$ cat src/rtl/axil_pkg.sv
// axil_pkg: shared AXI-Lite interconnect widths, response codes and read-mux state type
package axil_pkg;
  localparam int NUMBER_MASTER = 4;
  localparam int ADDR_WIDTH = 32;
  localparam int DATA_WIDTH = 32;
  localparam int IDX_WIDTH = (NUMBER_MASTER > 1) ? $clog2(NUMBER_MASTER) : 1;
  localparam logic [1:0] RESP_OKAY = 2'b00;
  localparam logic [1:0] RESP_SLVERR = 2'b10;
  typedef enum logic [1:0] {IDLE, ADDR, ISSUE, DATA} state_t;
endpackage

$ cat src/rtl/axil_onehot_to_bin.sv
// axil_onehot_to_bin: one-hot legality check and binary index encoder for arbiter grants
module axil_onehot_to_bin #(
  parameter int NUMBER_MASTER = 4,
  parameter int IDX_WIDTH = (NUMBER_MASTER > 1) ? $clog2(NUMBER_MASTER) : 1
) (
  input  logic [NUMBER_MASTER-1:0] onehot,
  output logic [IDX_WIDTH-1:0]     index,
  output logic                     valid_onehot
);
  // OR together the positions of set bits; only meaningful when valid_onehot is high
  always_comb begin
    index = '0;
    for (int i = 0; i < NUMBER_MASTER; i++) index = onehot[i] ? (index | IDX_WIDTH'(i)) : index;
  end
  assign valid_onehot = (onehot != '0) && ((onehot & (onehot - NUMBER_MASTER'(1))) == '0);
endmodule

$ cat src/rtl/axil_mux_rd.sv
// axil_mux_rd: read-channel mux routing one granted master's AR/R beats to the single slave
module axil_mux_rd
  import axil_pkg::*;
(
  input  logic                                     aclk,
  input  logic                                     aresetn,
  input  logic [NUMBER_MASTER-1:0]                 grant_rd,
  input  logic [NUMBER_MASTER-1:0][ADDR_WIDTH-1:0] m_axil_araddr,
  input  logic [NUMBER_MASTER-1:0]                 m_axil_arvalid,
  output logic [NUMBER_MASTER-1:0]                 m_axil_arready,
  output logic [NUMBER_MASTER-1:0][DATA_WIDTH-1:0] m_axil_rdata,
  output logic [NUMBER_MASTER-1:0][1:0]            m_axil_rresp,
  output logic [NUMBER_MASTER-1:0]                 m_axil_rvalid,
  input  logic [NUMBER_MASTER-1:0]                 m_axil_rready,
  output logic [ADDR_WIDTH-1:0]                    s_axil_araddr,
  output logic                                     s_axil_arvalid,
  input  logic                                     s_axil_arready,
  input  logic [DATA_WIDTH-1:0]                    s_axil_rdata,
  input  logic [1:0]                               s_axil_rresp,
  input  logic                                     s_axil_rvalid,
  output logic                                     s_axil_rready,
  output logic                                     busy_rd
);
  state_t                 r_state, w_next;
  logic [IDX_WIDTH-1:0]   r_idx, w_grant_idx;
  logic [ADDR_WIDTH-1:0]  r_ar_addr;
  logic                   r_arvalid, w_grant_ok;

  axil_onehot_to_bin #(.NUMBER_MASTER(NUMBER_MASTER), .IDX_WIDTH(IDX_WIDTH)) u_enc (
    .onehot       (grant_rd),
    .index        (w_grant_idx),
    .valid_onehot (w_grant_ok)
  );

  // state register; reset aborts any transaction in flight
  always_ff @(posedge aclk or negedge aresetn)
    if (!aresetn) r_state <= IDLE;
    else r_state <= w_next;

  // next state: grant sampled only in IDLE, later steps follow the latched index
  always_comb begin
    w_next = r_state;
    case (r_state)
      IDLE:  w_next = w_grant_ok ? ADDR : IDLE;
      ADDR:  w_next = m_axil_arvalid[r_idx] ? ISSUE : ADDR;
      ISSUE: w_next = s_axil_arready ? DATA : ISSUE;
      DATA:  w_next = (s_axil_rvalid && m_axil_rready[r_idx]) ? IDLE : DATA;
      default: w_next = IDLE;
    endcase
  end

  // latched index, captured address and registered slave AR valid
  always_ff @(posedge aclk or negedge aresetn)
    if (!aresetn) begin
      r_idx     <= '0;
      r_ar_addr <= '0;
      r_arvalid <= 1'b0;
    end else begin
      if (r_state == IDLE && w_grant_ok) r_idx <= w_grant_idx;
      if (r_state == ADDR && m_axil_arvalid[r_idx]) begin
        r_ar_addr <= m_axil_araddr[r_idx];
        r_arvalid <= 1'b1;
      end else if (r_state == ISSUE && s_axil_arready) r_arvalid <= 1'b0;
    end

  // outputs: arready in ADDR, zero-latency R route in DATA, everything else quiet
  always_comb begin
    m_axil_arready = '0;
    m_axil_rvalid  = '0;
    m_axil_rdata   = '0;
    m_axil_rresp   = '0;
    s_axil_rready  = 1'b0;
    if (r_state == ADDR) m_axil_arready[r_idx] = 1'b1;
    if (r_state == DATA) begin
      m_axil_rvalid[r_idx] = s_axil_rvalid;
      m_axil_rdata[r_idx]  = s_axil_rdata;
      m_axil_rresp[r_idx]  = s_axil_rresp;
      s_axil_rready        = m_axil_rready[r_idx];
    end
  end

  assign s_axil_araddr  = r_ar_addr;
  assign s_axil_arvalid = r_arvalid;
  assign busy_rd        = r_state != IDLE;

  a_grant_onehot: assert property (@(posedge aclk) disable iff (!aresetn)
    r_state != IDLE || $onehot0(grant_rd))
    else $warning("axil_mux_rd: multi-bit grant_rd ignored");
endmodule

$ cat config.mk
export PLATFORM = asap7
export DESIGN_NAME = axil_mux_rd
export DESIGN_NICKNAME = d
export VERILOG_FILES = /design/src/rtl/axil_pkg.sv /design/src/rtl/axil_onehot_to_bin.sv /design/src/rtl/axil_mux_rd.sv
export SDC_FILE = /design/constraint.sdc
export NUM_CORES = 1
export LEC_CHECK = 0
export ABC_AREA = 0
export BUFFER_PORTS_ARGS = -buffer_cell BUFx2_ASAP7_75t_R
export CAP_MARGIN = 20
export CORE_MARGIN = 1.2
export CORE_UTILIZATION = 39
export CORNER = TC
export DETAILED_ROUTE_END_ITERATION = 6
export HOLD_SLACK_MARGIN = 3.0
export PLACE_DENSITY = 0.89
export SYNTH_ARGS = -nofsm -noshare
export SYNTH_HDL_FRONTEND = slang
export SYNTH_SLANG_ARGS = --single-unit
$ cat constraint.sdc
# times in ps, capacitances in fF
create_clock -name aclk -period 300 [get_ports aclk]
set_clock_uncertainty 10 [all_clocks]
set_input_delay 60 -clock aclk [delete_from_list [all_inputs] [get_ports aclk]]
set_output_delay 60 -clock aclk [all_outputs]
set_load 5 [all_outputs]
==> flow_summary.toml <==
[run_status]
status = "finished, violations left"
violations = "setup timing"

[synthesis]
synthAdderAreaFrac_pct = 0
syn_avg_cell_area_um2 = 0.1029
synthSimpleGateAreaFrac_pct = 39.51
synth-seq-area-share_pct = 23.46
ys_seq_elements = 37
syn_area_um2 = 59.78
synth-compound-area-share_pct = 21.29
synth_comb_area_leader = "simple AND/OR/NAND/NOR gates"
synth_xor_area_share_pct = 0.2683
yosysWarnings = 1
netlist_instances = 581
yosysUniqueCellTypes = 23

[route]
m4_wirelength_um = 522
drc = 0
drt_iter0_drc = 165
firstDrtPassIters = 4
finalWirelength_um = 2842
routedWlPerCell_um = 2.631
ant_nets = 0
route.m3.wl_um = 1298
num_vias = 7568
via_per_inst = 7.007
wl_m2_um = 794

[timing]
rsz0062_at_grt = "yes"
fin_crit_sh_pct = 114.2
tns_ps = -5629
setup_ws_ps = -42.73
hold_viol = 0
worst_pin_slew_ps = 165.7
setup_viol = 178
period_minus_slack_ps = 342.7
fmax_mhz = 2918
slew_violations = 0
slew_headroom_pct = 48.21

[grt]
grt_max_degree = 61
grt_pass1_vias = 6478
grt_pass1_wl_um = 3320
grt_overflow_total = 0
grt_use_total_pct = 11.95

[final_layout]
nFillCells = 618
drive_gt1_share_pct = 64.44
diodes = 0
nets = 1167
syn_to_final_growth_pct = 84.34

[die]
start_util_pct = 39.96
die_w_um = 14.78
die_h_um = 14.78
core_area_um2 = 149.6
io_pins = 357
design.die.area_um2 = 218.4
row_count = 45

[critical_path]
rrSetupSlack_ps = -40
crit_family = "buffers and inverters"
crit_top_cell = "BUFx3"
max_stage_delay_ps = 61
path_cells = "BUFx3 -> BUFx6f -> NAND2x1 -> OA211x2 -> AO21x1 -> NOR2x1 -> BUFx3"
critPathKind = "flip-flop to output port"
crit_end = "s_axil_rready"
r2r_cells = 9
r2r-start = "r_idx[0]"
critPathArrivalTime_ps = 273
r2r_end = "s_axil_araddr[26]"
required_ps = 230
cp-end-kind = "output port"
cp_max_fo = 4
startpoint = "r_idx[1]"
crit_path_start_kind = "flip-flop"
cp_slowest_cell = "DFFASRHQNx1"
worst-path-buf-inv = 3
crit_cells = 7

[placement]
gp_congestion = 0.5784
dpl.hpwl_um = 1784
portBuffers = 356

[cts]
cts_tree = "built"
htreeDepth = 2
clk_pin_slew_ps = 23
cts_sinks = 37
root_buffer = "BUFx4"
numCtsBuffers = 5
insertion_delay_ps = 55
hold_buffers = 0
cts_buffer_depth = 2

[power_and_ir_drop]
peakVddDrop_v = 0.004461
power.total_mw = 1.739
p_per_area_nw_per_um2 = 15780
p_leak_nw = 138.8

[run]
drv_cap = 0

[min_path]
worstHoldPathType = "input pin to asynchronous set/reset pin"
[sequential cells by signal (all words and copies together) (netlist names)]
name / count
r_state: 2
s_axil_araddr: 32
r_idx: 2
s_axil_arvalid: 1
[Yosys cell counts, drive strengths merged]
library cell	instances	area share (%)
OA21	3	0.51
OA211	68	13
BUF	53	7.2
AOI22	1	0.24
AO21	3	0.44
AND3	111	16
AOI21	3	0.59
OR3	36	5.3
AND2	42	6.1
AND4	1	0.17
INV	111	8.1
NAND2	68	10
XNOR2	1	0.27
NAND3	1	0.27
DFFASRHQN	37	23
OR4	5	0.88
TIEHI	1	0.073
NOR2	4	0.59
OAI21	32	6.2
[kinds of logic (layout without fill, tap and decap cells)]
family | count (synthesis) | in the layout
buffers and inverters | 164 | 537
and+or+nand+nor | 268 | 268
AOI/OAI and AO/OA | 110 | 110
DFF | 37 | 37
other | 1 | 37
xor gates and xnor gates | 1 | 1
[per-layer routing]
layer  GRT usage [%]  vias up
M6                 0        0
M5             5.411        2
M3             22.69      842
M2             23.28     3845
M7                 0        -
M1                 -     2695
M4             7.442      184
[through the flow]
stage               cell area (um2)  worst slack, ps  hold slack, ps  util, %  std cells
floorplan                     62.88           0.5705           28.84        -        617
global route                  110.2           -50.41           19.66    73.66       1080
detailed placement            90.43           -15.48           46.50    60.45       1040
global placement              90.43           -12.81           46.03    60.45       1040
CTS                           97.10           -36.64           20.63    64.91       1065
finish                        110.2           -42.73           18.79    73.66       1080
[cells in the final DEF (no fill, tap or decap), types with 3 or more instances in the layout]
cell         count
AND3x1          19
AO21x1           3
AND3x4          34
BUFx3           34
BUFx2          232
BUFx4f           6
BUFx6f         130
AND2x2          26
INVx1          108
NAND2x1         68
OAI21x1         32
OR4x1            4
AND3x2          58
OA211x2         68
AND2x4          16
BUFx4            5
BUFx12f         15
AOI21x1          3
OR3x1           36
DFFASRHQNx1     37
TIEHIx1         37
OA21x2           3
[layout make-up]
class	count	area [um2]	share of cell area (%)
flip-flops and latches	37	14.03	12.73
repair buffers	418	43.81	39.76
tie cells	37	1.618	1.469
inverters	111	4.913	4.459
clock inverters	1	0.07290	0.06615
multi-input cells	379	42.37	38.45
well taps	90	2.624	2.382
clock buffers	7	0.7582	0.6880
[report_power, final]
part	leakage [nW]	switching, mW	internal [mW]	total [mW]
combinational	131	0.718	0.614	1.33
sequential	6.44	0.0604	0.252	0.312
clock	0.981	0.0494	0.0459	0.0952
total	139	0.828	0.911	1.74
[what timing repair did]
item / in CTS / in global routing
gates resized for setup: 180 / 295
setup buffers: 10 / 2
endpoints found under the setup margin: 177 / 178
pin swaps: 11 / 13
cloned: 7 / 13
[worst min-delay path by stage]
stage                     slack [ps]               end             start
final                             19  s_axil_araddr[6]           aresetn
after global routing              20    s_axil_arvalid    s_axil_arready
after CTS                         21  s_axil_araddr[6]           aresetn
after detailed placement          47  s_axil_araddr[5]  s_axil_araddr[5]
after global placement            46  s_axil_araddr[3]  s_axil_araddr[3]
after floorplan                   29          r_idx[0]           aresetn
[worst reg2reg max path: stages, from the launching register on]
cell,delay (ps)
DFFASRHQNx1,65
BUFx3,26
INVx3,10
BUFx6f,18
BUFx6f,18
OA211x2,39
OR4x2,57
BUFx6f,30
OR3x1,40
OAI21x1,11
Power figures use the tool's default switching activity.
